===== src/rtl/forwarding_scoreboard.sv =====
// Decode-to-execute operand bypass with a per-register in-flight write scoreboard.
// Stalls RAW/WAW hazards the writeback bus cannot cover and flags late results.
module forwarding_scoreboard #(
  parameter int DATA_WIDTH = 32,
  parameter int REG_COUNT  = 32,
  parameter int LAT_WIDTH  = 3,
  parameter int CNT_WIDTH  = 32,
  localparam int IDX_W     = $clog2(REG_COUNT)
) (
  input  logic                  clk,
  input  logic                  rst,
  input  logic                  issue_valid,
  output logic                  issue_ready,
  input  logic [IDX_W-1:0]      issue_rs1,
  input  logic [IDX_W-1:0]      issue_rs2,
  input  logic                  issue_rs1_used,
  input  logic                  issue_rs2_used,
  input  logic [DATA_WIDTH-1:0] issue_rs1_value,
  input  logic [DATA_WIDTH-1:0] issue_rs2_value,
  input  logic [IDX_W-1:0]      issue_rd,
  input  logic                  issue_rd_we,
  input  logic [LAT_WIDTH-1:0]  issue_latency,
  input  logic                  wb_valid,
  input  logic [IDX_W-1:0]      wb_rd,
  input  logic [DATA_WIDTH-1:0] wb_data,
  input  logic                  flush,
  output logic [DATA_WIDTH-1:0] rs1_value,
  output logic [DATA_WIDTH-1:0] rs2_value,
  output logic                  rs1_forwarded,
  output logic                  rs2_forwarded,
  output logic                  overrun_error,
  output logic [CNT_WIDTH-1:0]  stall_count
);

  logic [REG_COUNT-1:0] r_busy;
  logic [LAT_WIDTH-1:0] r_cnt [REG_COUNT];
  logic                 r_overrun;
  logic [CNT_WIDTH-1:0] r_stall_count;

  logic                 w_hit_rs1, w_hit_rs2, w_hit_rd;
  logic                 w_raw1, w_raw2, w_waw;
  logic                 w_alloc;
  logic [LAT_WIDTH-1:0] w_lat;
  logic [REG_COUNT-1:0] w_wb_dec;
  logic [REG_COUNT-1:0] w_cnt_zero;

  assign w_hit_rs1 = wb_valid && (wb_rd == issue_rs1) && (issue_rs1 != '0);
  assign w_hit_rs2 = wb_valid && (wb_rd == issue_rs2) && (issue_rs2 != '0);
  assign w_hit_rd  = wb_valid && (wb_rd == issue_rd)  && (issue_rd  != '0);

  assign rs1_forwarded = issue_rs1_used && w_hit_rs1;
  assign rs2_forwarded = issue_rs2_used && w_hit_rs2;
  assign rs1_value     = rs1_forwarded ? wb_data : issue_rs1_value;
  assign rs2_value     = rs2_forwarded ? wb_data : issue_rs2_value;

  // Register 0 is never marked busy, so busy lookups need no x0 guard.
  assign w_raw1 = issue_rs1_used && r_busy[issue_rs1] && !w_hit_rs1;
  assign w_raw2 = issue_rs2_used && r_busy[issue_rs2] && !w_hit_rs2;
  assign w_waw  = issue_rd_we && (issue_rd != '0) && r_busy[issue_rd] && !w_hit_rd;

  assign issue_ready = !(w_raw1 || w_raw2 || w_waw) && !flush;
  assign w_alloc     = issue_valid && issue_ready && issue_rd_we && (issue_rd != '0);
  assign w_lat       = (issue_latency == '0) ? LAT_WIDTH'(1) : issue_latency;

  always_comb begin
    w_wb_dec   = '0;
    w_cnt_zero = '0;
    for (int r = 1; r < REG_COUNT; r++) begin
      w_wb_dec[r]   = wb_valid && (wb_rd == IDX_W'(r));
      w_cnt_zero[r] = (r_cnt[r] == '0);
    end
  end

  // NOTE: the counter array is small, so it is reset along with the busy
  // bits; this keeps cnt well defined for every register out of reset.
  always_ff @(posedge clk or posedge rst) begin
    if (rst) begin
      r_busy <= '0;
      for (int r = 0; r < REG_COUNT; r++) r_cnt[r] <= '0;
    end else begin
      for (int r = 1; r < REG_COUNT; r++) begin
        if (flush) begin
          r_busy[r] <= 1'b0;
          r_cnt[r]  <= '0;
        end else if (w_alloc && (issue_rd == IDX_W'(r))) begin
          // A new issue to r beats a same-cycle writeback of the old value.
          r_busy[r] <= 1'b1;
          r_cnt[r]  <= w_lat;
        end else if (r_busy[r]) begin
          if (w_wb_dec[r]) begin
            r_busy[r] <= 1'b0;
            r_cnt[r]  <= '0;
          end else if (!w_cnt_zero[r]) begin
            r_cnt[r] <= r_cnt[r] - LAT_WIDTH'(1);
          end
        end
      end
    end
  end

  // NOTE: sequential state uses non-blocking assignments so every register
  // samples the pre-edge values, independent of statement order.
  always_ff @(posedge clk or posedge rst) begin
    if (rst) begin
      r_overrun     <= 1'b0;
      r_stall_count <= '0;
    end else begin
      if (|(r_busy & w_cnt_zero & ~w_wb_dec)) r_overrun <= 1'b1;
      if (issue_valid && !issue_ready && !(&r_stall_count))
        r_stall_count <= r_stall_count + CNT_WIDTH'(1);
    end
  end

  assign overrun_error = r_overrun;
  assign stall_count   = r_stall_count;

endmodule


===== config.mk =====
export PLATFORM = ihp-sg13g2
export DESIGN_NAME = forwarding_scoreboard
export DESIGN_NICKNAME = d
export VERILOG_FILES = /design/src/rtl/forwarding_scoreboard.sv
export SDC_FILE = /design/constraint.sdc
export NUM_CORES = 1
export LEC_CHECK = 0
export BUFFER_PORTS_ARGS = -buffer_cell sg13g2_buf_2
export CORE_UTILIZATION = 62
export DETAILED_ROUTE_END_ITERATION = 8
export PLACE_DENSITY = 0.89
export SLEW_MARGIN = 20
export SYNTH_ARGS = -nofsm -noshare
export SYNTH_HDL_FRONTEND = slang
export SYNTH_SLANG_ARGS = --single-unit

===== constraint.sdc =====
create_clock -name clk -period 6.25 [get_ports clk]
set_clock_uncertainty 0.1 [all_clocks]
set_input_delay 0.3125 -clock clk [delete_from_list [all_inputs] [get_ports clk]]
set_output_delay 0.3125 -clock clk [all_outputs]
set_load 0.01 [all_outputs]

## Word level (Yosys, flattened, before mapping)

Index checks and enable logic that the tools add are counted.

| storage, ports and cells | value |
|---|---|
| bits of input ports | 127 |
| logic and storage cells | 647 |
| output and inout bits | 100 |
| flip-flop bits (word level) | 157 |

| cells by class | value |
|---|---|
| eq/ne operators | 96 |
| bitwise operators | 3 |
| add/sub/neg operators | 32 |
| multiplexer cells | 288 |
| reduce and logical (&&, ||, !) cells | 191 |
| $lt $le $gt $ge | 3 |

Operators with widths:

| cell | number |
|---|---|
| 3-bit two-way mux | 156 |
| 5-bit == test (second input constant) | 32 |
| 1-bit two-way mux | 127 |
| 4-bit by 3-bit != test with 1-bit output (second input constant) | 31 |
| 3-bit zero test | 32 |
| 3-bit nonzero test | 31 |
| 3-bit by 1-bit subtractor with 3-bit output (second input constant) | 31 |
| 1-bit logical AND | 83 |
| 5-bit by 4-bit == test with 1-bit output (second input constant) | 16 |
| 32-bit AND | 2 |
| 32-bit two-way mux | 2 |
| 2-bit AND reduction | 31 |
| 5-bit by 3-bit == test with 1-bit output (second input constant) | 8 |
| 32-bit by 1-bit adder with 32-bit output (second input constant) | 1 |
| 32-bit NOT | 1 |
| 32-bit AND reduction | 1 |
| 32-bit OR reduction | 1 |
| 5-bit by 2-bit == test with 1-bit output (second input constant) | 4 |
| 5-bit by 6-bit less-than comparator with 1-bit output (second input constant) | 3 |
| 1-bit binary-select mux with 5-bit select | 3 |
| 5-bit == test | 3 |
| 5-bit nonzero test | 3 |
| 5-bit by 1-bit == test with 1-bit output (second input constant) | 2 |
| 1-bit zero test | 7 |
| 1-bit logical OR | 2 |

## Longest topological paths before layout

Gate-level depths: netlist of the first run.

| depth | value |
|---|---|
| depth after elaboration | 15 |
| depth in mapped cells | 14 |

## Worst setup path after synthesis of the first run

No wires, ideal clock.

| timing path | value |
|---|---|
| kind | input to register |
| from | in issue_rs2[2] |
| to | reg r_cnt[88] in the netlist's numbering |
| stages on the path | 13 |
| arrival | 1780 ps |
| setup time | 138 ps |
| path buffers | 6 |
| path slack | 4232 ps |
| path through | buf_4 -> buf_4 -> mux4_1 -> nand2b_1 -> a221oi_1 -> nand3b_1 -> buf_1 -> and3_1 -> buf_8 -> buf_8 -> nand4_1 -> buf_2 -> a221oi_1 |

| between the ends | value |
|---|---|
| longest elaborated chain between the ends | 15 |

RTL lines:

| item | RTL line | RTL |
|---|---|---|
| start, declared | 15 | `input logic [IDX_W-1:0] issue_rs2,` |
| parallel branches: the longest is 4 deep, another holds 1-bit binary-select mux with 5-bit select | - |  |
| 1-bit logical AND (*) | 58 | `assign w_raw2 = issue_rs2_used && r_busy[issue_rs2] && !w_hit_rs2;` |
| 1-bit logical OR (*) (2 in a row) | 61 | `assign issue_ready = !(w_raw1 \|\| w_raw2 \|\| w_waw) && !flush;` |
| 1-bit zero test (*) | 61 |  |
| 1-bit logical AND (*) | 61 |  |
| 1-bit logical AND (*) (3 in a row) | 62 | `assign w_alloc = issue_valid && issue_ready && issue_rd_we && (issue_rd != '0);` |
| 1-bit logical AND (*) | 85 | `end else if (w_alloc && (issue_rd == IDX_W'(r))) begin` |
| 4-bit by 3-bit != test with 1-bit output (no line), or another cell as far along | - |  |
| 2-bit AND reduction (no line) / 3-bit two-way mux (equally long branches) | - |  |
| end signal, assigned by index | 88 | `r_cnt[r] <= w_lat;` |
| end signal, assigned by index | 94 | `r_cnt[r] <= r_cnt[r] - LAT_WIDTH'(1);` |
| end, declared | 36 | `logic [LAT_WIDTH-1:0] r_cnt [REG_COUNT];` |

Every way passes the cells marked *. The select of a mux whose other input is x is not followed.
A chain may end at the register's enable or synchronous reset.

## Worst setup path after layout of the first run

| timing path | value |
|---|---|
| from | in issue_rs1[2] |
| to | out issue_ready |

| between the ends | value |
|---|---|
| longest elaborated chain between the ends | 9 |

RTL lines:

| item | RTL line | RTL |
|---|---|---|
| start, declared | 14 | `input logic [IDX_W-1:0] issue_rs1,` |
| parallel branches: the longest is 4 deep, another holds 1-bit binary-select mux with 5-bit select | - |  |
| 1-bit logical AND (*) | 57 | `assign w_raw1 = issue_rs1_used && r_busy[issue_rs1] && !w_hit_rs1;` |
| 1-bit logical OR (*) (2 in a row) | 61 |  |
| 1-bit zero test (*) | 61 |  |
| 1-bit logical AND (*) | 61 |  |
| end, declared | 13 | `output logic issue_ready,` |

Marks and branches as above.

==> results of run 1 <==
==> worst reg2reg max path, stage delays in order, from the launching register on <==
cell and delay, ns:
dfrbpq_1 0.30, mux4_1 0.24, nor3_1 0.04, nor4_1 0.13, a221oi_1 0.13, nand3b_1 0.29
and3_1 0.21, buf_1 0.16, buf_1 0.16, buf_1 0.14, buf_1 0.15, buf_1 0.17
nor4_1 0.23, xor2_1 0.15
==> path summary, 6_finish.rpt <==
| path | startpoint | cells after the start | to | slack (ns) |
|---|---|---|---|---|
| hold / removal | rst | 2 | r_cnt[45] | 0.07 |
| setup / recovery | issue_rs1[2] | 13 | issue_ready | 3.20 |
| setup reg to reg | r_busy[17] | 13 | stall_count[14] | 3.52 |
| min in group clk | issue_latency[2] | 3 | r_cnt[83] | 0.10 |
| hold reg to reg | stall_count[16] | 1 | stall_count[16] | 0.18 |
| max in group asynchronous | rst | 7 | r_cnt[15] | 4.73 |
==> placed cells by master, fill, tap and decap left out, drive strengths merged, types with 34 or more instances in the layout <==
cell type  count
a21oi         84
buf          375
dfrbpq       157
inv           62
mux2         147
nand2         60
nand2b        34
nand3         42
nor2         108
nor2b         58
nor3          56
o21ai         83
==> power by group <==
part	total (uW)	internal (uW)	switching (uW)
Sequential	1400	1390	15.6
Clock	1100	760	344
Combinational	229	102	127
==> per-layer routing <==
| metal | up-vias | wire, um | part of all wire [%] | GRT usage [%] |
|---|---|---|---|---|
| Metal5 | - | 135 | 0.27 | 0 |
| Metal4 | 27 | 4150 | 8.2 | 1.09 |
| Metal3 | 663 | 23100 | 46 | 21.9 |
| Metal2 | 5096 | 23100 | 46 | 33.8 |
| Metal1 | 5129 | - | - | - |
==> flip-flops by register name, indices dropped and copies added (netlist names) <==
register,cells
r_cnt,93
stall_count,32
overrun_error,1
r_busy,31
==> kinds of logic (layout without fill, tap and decap cells) <==
logic type,count (synthesis),count (layout),share of synthesized area (%)
and+or+nand+nor,491,491,22.3
DFF,157,157,38.0
AOI/OAI and AO/OA,232,232,11.5
muxes,166,166,16.8
buffers and inverters,199,437,8.55
xor gates and xnor gates,40,40,2.87
==> per-stage QoR <==
| step | setup slack [ns] | total power (uW) | instances |
|---|---|---|---|
| final | 3.20 | 2740 | 1523 |
| after global routing | 3.02 | 2800 | 1523 |
| after CTS | 3.25 | 2730 | 1523 |
| after detailed placement | 3.17 | 1640 | 1471 |
| after global placement | 3.25 | 1630 | 1471 |
| after floorplan | 2.96 | 1550 | 1285 |
==> area by class of cell <==
class                           count  area share (%)
Timing Repair Buffer              326            12.0
Multi-Input combinational cell    929            46.8
Clock buffer                       49            6.50
Sequential cell                   157            33.3
Clock inverter                      3          0.0706
Inverter                           59            1.39
==> impl_metrics.toml, run 1 <==
[run_status]
status = "complete, but fails checks"
failed_checks = "fanout limit"

[floorplan]
start_util_pct = 63.3
rows = 47
die_w_um = 216
core_area_um2 = 32000
dieArea_um2 = 46500
fp.dieH_um = 216
tap_cells = 0
io_pins = 227

[setup_path]
cp_slowest_cell = "mux4_1"
required_ns = 5.84
arrival_ns = 2.64
cpPeakStageDelay_ns = 0.31
critPathKind = "input pin to primary output"
cp-start-kind = "input pin"
critPathBufInv = 8
crit_family = "buffers and inverters"
timing.critical_path.cells = "buf_2 > buf_1 > mux4_1 > mux4_1 > inv_1 > nand2_1 > a221oi_1 > and3_1 > buf_1 > buf_1 > buf_1 > buf_1 > buf_2"
crit_fanout = 8
crit_path_end_kind = "primary output"
path_common_cell = "buf_1"

[logic_synthesis]
synth.distinct_cells = 34
syn_area_um2 = 20200
yosysWarningCount = 1
synth_most_common_cell = "dfrbpq_1"
syn-instance-count = 1285
ys_seq_area_share_pct = 38.0
synth_common_cells = "157 x dfrbpq_1, 147 x mux2_1, 107 x nor2_1"
synth_area_leader_cell = "dfrbpq_1"
synthFlopType = "dfrbpq_1"
syn_area_per_cell_um2 = 15.7
synth_top_cell_area_share_pct = 38.0
synth_area_leaders = "dfrbpq_1 38%, mux2_1 13%, nor2_1 3.8%, a21oi_1 3.8%, o21ai_1 3.7%"
synth_nets = 1412
ys_ff_latch = 157

[placement]
dpl_cell_area_um2 = 21600
port_buffers = 226
place_congestion = 0.549
dpl.hpwl_mm = 39.9

[routing]
drt_wl_total_mm = 50.4
first_pass_iters = 5
wl_per_cell_um = 33.1
routed_via_density = 7.17
drt_iter0_drc = 1044
vias = 10900
ant_nets = 0
drc = 0

[global_route]
grt_max_degree = 17
grt_use_total_pct = 13.9
overflow = 0
grt_pass1_wl_mm = 75.0
grt_pass1_vias = 10400
antenna_found_initial = 0

[clock_network]
cts_buffers = 49
path_clk_slew_ns = 0.03
clkLatencyLatePin_ns = 0.38
postCtsSetupRepairBufs = 0
cts_hold_buf = 0
ctsRootBufferMaster = "buf_8"
cts_tree = "built"
cts-resized-gates = 0
clockBufferDepth = 3
cts_sinks = 157
htreeDepth = 5

[sta]
slew-limit-headroom_pct = 82.5
tns_ns = 0
fmax_mhz = 328
final.min_clock_period_ns = 3.05
grt_setup_unrepaired = "no"
fanout_violations = 1
hold_ws_ns = 0.0687
min_period_over_period_pct = 48.8
worstMarginPinSlew_ns = 0.438
finalSetupViolCount = 0
slew_violations = 0
hold_viol_final = 0

[layout]
final_area_um2 = 23100
antenna_cells = 0
area_growth_syn_to_layout_pct = 14.3
post-route-util_pct = 72.3
multiInputGateArea_um2 = 10800
regArea_um2 = 7690
num-fill-cells = 1382
drive_gt1_share_pct = 18.5
nNetsFinal = 1649

[worst_hold_path]
hold_path.class = "input pin to async pin"

[pwr]
p_leak_uw = 0.717
powerDensity_nw_per_um2 = 118
irDropWorstVdd_uv = 2740

[run]
drv_cap = 0
Power figures use the tool's default switching activity.
==> run 2: changes to the inputs <==
Settings changed: ABC_AREA set to 1, CORE_UTILIZATION 62 to 58, PLACE_DENSITY 0.89 to 0.84.
Clock period 6.25 ns to 2.95 ns, I/O delays scaled along.
==> impl_metrics.toml, run 2 <==
[routing]
drt_iter0_drc = 1073
routed_via_density = 6.38
first_pass_iters = 5
drc = 0
drt_wl_total_mm = 53.4
vias = 13200
wl_per_cell_um = 25.8
ant_nets = 0

[worst_hold_path]
hold_start = "issue_valid"
holdPathStages = 5
hold_path.class = "input pin to register"
whs_endpoint = "r_busy[22]"

[sta]
slew_violations = 0
finalSetupViolCount = 0
hold_viol_final = 0
fanout_violations = 1
min_period_over_period_pct = 92.6
fmax_mhz = 366
slew-limit-headroom_pct = 83.5
worstMarginPinSlew_ns = 0.415
tns_ns = 0
grt_setup_unrepaired = "no"
final.min_clock_period_ns = 2.73

[setup_path]
arrival_ns = 2.87
cp-start-kind = "register"
crit_family = "simple AND/OR/NAND/NOR gates"
cpPeakStageDelay_ns = 0.24
crit_fanout = 8
timing.critical_path.cells = "nand2_2 > nor3_2 > nand4_1 > buf_2 > nor3_2 > nand4_1 > buf_2 > nor3_2 > nand4_1 > nor3_2 > nand3_1 > nor2_2 > nand2_2 > nand2_2 > buf_1 > buf_1 > nand2_1 > o21ai_1"
required_ns = 3.09
r2r_cells = 18
r2r-end = "stall_count[3]"
critPathBufInv = 4
path_common_cell = "nor3_2"
r2r-start = "stall_count[0]"
cp_slowest_cell = "dfrbpq_1"
critPathKind = "register to register"
startpoint = "stall_count[0]"
crit_path_end_kind = "register"
timing.reg2reg.setup_slack_ns = 0.22

[logic_synthesis]
ys_seq_area_share_pct = 36.6
synth_area_leaders = "dfrbpq_1 37%, o21ai_1 13%, nand2_1 11%, nand3_1 7.3%, a21oi_1 6.9%"
yosysWarningCount = 1
synthFlopType = "dfrbpq_1"
synth.distinct_cells = 27
ys_ff_latch = 157
synth_area_leader_cell = "dfrbpq_1"
synth_nets = 1905
syn_area_um2 = 21000
syn-instance-count = 1778
syn_area_per_cell_um2 = 11.8
synth_common_cells = "323 x nand2_1, 298 x o21ai_1, 252 x inv_1"
synth_top_cell_area_share_pct = 36.6
synth_most_common_cell = "nand2_1"

[placement]
place_congestion = 0.607
port_buffers = 226
dpl.hpwl_mm = 42.3

[clock_network]
clkLatencyLatePin_ns = 0.38
clockBufferDepth = 3
ctsRootBufferMaster = "buf_8"
cts_sinks = 157
cts-resized-gates = 0
cts_buffers = 49
cts_tree = "built"
htreeDepth = 5
path_clk_slew_ns = 0.03

[layout]
largest_reg_flops = 93
regArea_um2 = 7690
num-fill-cells = 1817
nNetsFinal = 2193
final_common_cell = "nand2_1"
drive_gt1_share_pct = 14.2
regMostFlops = "r_cnt"
area_growth_syn_to_layout_pct = 16.6
antenna_cells = 0
multiInputGateArea_um2 = 11000
layout_common_cells = "323 x nand2_1, 298 x o21ai_1, 254 x inv_1, 230 x buf_2, 170 x nand3_1"

[floorplan]
fp.dieH_um = 225
dieArea_um2 = 50800
io_pins = 227
rows = 50
start_util_pct = 58.6
tap_cells = 0
core_area_um2 = 35900
die_w_um = 225

[run_status]
status = "complete, but fails checks"
failed_checks = "fanout limit"

[global_route]
antenna_found_initial = 0
overflow = 0
grt_use_total_pct = 13.6
grt_max_degree = 17
grt_pass1_vias = 12300
grt_pass1_wl_mm = 82.0

[run]
drv_cap = 0

[pwr]
irDropWorstVdd_uv = 4420
powerDensity_nw_per_um2 = 272
p_leak_uw = 0.856
total_power_uw = 6670
## run 2: worst reg2reg max path: cells and delay by family, from the launching register on
family	cells	stage delay, ns
compound gates	1	0.06
buf+inv	4	0.57
flops	1	0.24
simple gates	13	1.63
## run 2: how the worst max path moves through the flow
stage	end	cells past startpoint	slack, ns
detailed placement	stall_count[3]	16	0.21
floorplan	stall_count[21]	16	0.63
finish	stall_count[3]	18	0.22
global route	stall_count[3]	18	0.005
CTS	stall_count[3]	16	0.15
global placement	stall_count[5]	16	0.37
## run 2: cell families (layout without fill, tap and decap cells)
kind of cell,count (synthesis),after routing,synth area share (%)
simple gates,741,741,28.6
compound gates,483,483,21.1
flops,157,157,36.6
buf+inv,357,646,11.0
xor+xnor,40,40,2.76
## run 2: repair_timing
action	CTS	global route
hold buffers	3	0
hold endpoints to repair	5	0
setup endpoints to repair	0	22
setup buffers	0	3
## run 2: layout make-up
class                           instances  share of cell area (%)
Multi-Input combinational cell       1264                    44.9
Sequential cell                       157                    31.3
Timing Repair Buffer                  341                    11.9
Clock buffer                           49                    6.13
Inverter                              253                    5.63
Clock inverter                          3                  0.0666
## run 2: where the power goes
part           internal, uW  switching [uW]
Sequential             3180             120
Clock                  1610             736
Combinational           408             614
## run 2: metal layers
metal	wire, um	up-vias	global-route usage (%)	part of all wire (%)
Metal4	4860	48	1.05	9.1
Metal5	374	-	0	0.70
Metal3	24600	747	22.3	46
Metal2	23600	5866	32.0	44
Metal1	-	6522	-	-
## run 2: through the flow
step | hold WS [ns] | cell area, um^2 | utilization [%] | worst slack (ns) | std cells
finish | 0.0408 | 24500 | 68.3 | 0.219 | 2067
CTS | 0.0117 | 24500 | 68.2 | 0.153 | 2064
detailed placement | 0.192 | 22900 | 63.9 | 0.210 | 2009
global placement | 0.188 | 22900 | 63.9 | 0.365 | 2009
global route | 0.0438 | 24500 | 68.3 | 0.00524 | 2067
floorplan | 0.178 | 21000 | - | 0.634 | 1778
==> run 3: changes to the inputs <==
Settings changed: CORE_MARGIN set to 20, REMOVE_ABC_BUFFERS set to 1.
==> impl_metrics.toml, run 3 (synthesis results as in run 2) <==
[run_status]
failed_checks = "fanout limit"
status = "complete, but fails checks"

[setup_path]
crit_path_end_kind = "register"
required_ns = 3.09
crit_fanout = 7
critPathKind = "register to register"
arrival_ns = 2.79
cp-start-kind = "register"

[layout]
antenna_cells = 0
regMostFlops = "r_cnt"
nNetsFinal = 2195
area_growth_syn_to_layout_pct = 16.7
drive_gt1_share_pct = 14.1
final_cells = 2069
layout_common_cells = "323 x nand2_1, 298 x o21ai_1, 255 x inv_1, 228 x buf_2, 170 x nand3_1"
final_common_cell = "nand2_1"
num-fill-cells = 1797
largest_reg_flops = 93

[sta]
hold_viol_final = 0
tns_ns = 0
fanout_violations = 1
worstMarginPinSlew_ns = 0.395
fmax_mhz = 376
finalSetupViolCount = 0
slew_violations = 0
min_period_over_period_pct = 90.1
slew-limit-headroom_pct = 84.3
final.min_clock_period_ns = 2.66

[clock_network]
clkLatencyLatePin_ns = 0.38
ctsRootBufferMaster = "buf_8"
cts_sinks = 157
cts_tree = "built"
cts_buffers = 49
path_clk_slew_ns = 0.02
htreeDepth = 5
cts-resized-gates = 0
clockBufferDepth = 3

[routing]
wl_metal4_mm = 3.96
drt_iter0_drc = 998
ant_nets = 0
routed_via_density = 6.35
drc = 0
first_pass_iters = 5
vias = 13100
wl_metal3_mm = 24.2
wl_per_cell_um = 26.1
drt_wl_total_mm = 54.0
metal2Wirelength_mm = 25.6

[global_route]
grt_pass1_vias = 12200
antenna_found_initial = 0
overflow = 0
grt_pass1_wl_mm = 82.8
grt_max_degree = 17
grt_use_total_pct = 13.1

[floorplan]
core_area_um2 = 35200
dieArea_um2 = 53100
start_util_pct = 59.8
tap_cells = 0
rows = 49
fp.dieH_um = 230
die_w_um = 230
io_pins = 227

[pwr]
powerDensity_nw_per_um2 = 271
p_leak_uw = 0.801
irDropWorstVdd_uv = 4440

[placement]
place_congestion = 0.699
dp.cells = 2011
dpl.hpwl_mm = 43.4
port_buffers = 226

[worst_hold_path]
hold_path.class = "input pin to register"

[run]
drv_cap = 0
run 3: cell types whose count changed in the layout (fill, tap and decap cells not counted), sizes merged:
cell  delta
buf      +2
run 3: path summary, 6_finish.rpt:
| check | startpoint | end | slack, ns | cells after the start |
|---|---|---|---|---|
| worst min register to register | stall_count[15] | stall_count[15] | 0.20 | 2 |
| worst min-delay path | issue_valid | stall_count[30] | 0.03 | 5 |
| min in group asynchronous | rst | r_cnt[85] | 0.22 | 3 |
| worst max register to register | stall_count[0] | stall_count[26] | 0.29 | 17 |
| worst max-delay path | stall_count[0] | stall_count[26] | 0.29 | 17 |
| max in group asynchronous | rst | r_cnt[1] | 1.84 | 5 |
run 3: metrics by stage:
stage	setup slack [ns]	power, uW	hold WS [ns]	util (%)	instance area [um^2]
after floorplan	-0.178	3970	0.100	-	20100
after global placement	0.374	4260	0.186	65.2	23000
after detailed placement	0.189	4300	0.193	65.2	23000
after CTS	0.176	6650	0.00422	69.7	24500
after global routing	-0.00750	6890	0.0350	69.7	24600
final	0.293	6660	0.0313	69.7	24600
run 3: report_power, final:
part | internal, uW | total, uW | switching, uW
clock network | 1610 | 2350 | 739
logic | 408 | 1010 | 602
registers | 3180 | 3300 | 120
run 3: layout make-up:
cell class,instances,area (um^2),area share [%]
Timing Repair Buffer,343,2940,12.0
Clock buffer,49,1500,6.13
Clock inverter,3,16.3,0.0665
Multi-Input combinational cell,1264,11000,44.9
Inverter,253,1380,5.62
Sequential cell,157,7690,31.3
run 3: worst max-delay path: stages, from the launching register on:
cell and delay (ns):
dfrbpq_1 0.23, nand2_2 0.10, nor3_2 0.14, nand4_1 0.20, nor3_2 0.17, nand4_1 0.20
nor3_2 0.16, nand4_1 0.14, buf_2 0.11, nor3_2 0.11, nand3_1 0.19, nor2_2 0.10
nand2_2 0.07, nand2_2 0.08, buf_1 0.15, buf_1 0.16, nand2_1 0.07, o21ai_1 0.05
run 3: timing repair:
action,in CTS,in global routing
endpoints found under the setup margin,0,20
hold buffers,3,0
setup buffers,0,3
endpoints found under the hold margin,5,0
run 3: per-layer routing:
metal | GRT usage (%) | part of all wire (%)
Metal4 | 0.800 | 7.3
Metal5 | 0.0836 | 0.50
Metal3 | 21.0 | 45
Metal2 | 31.7 | 47
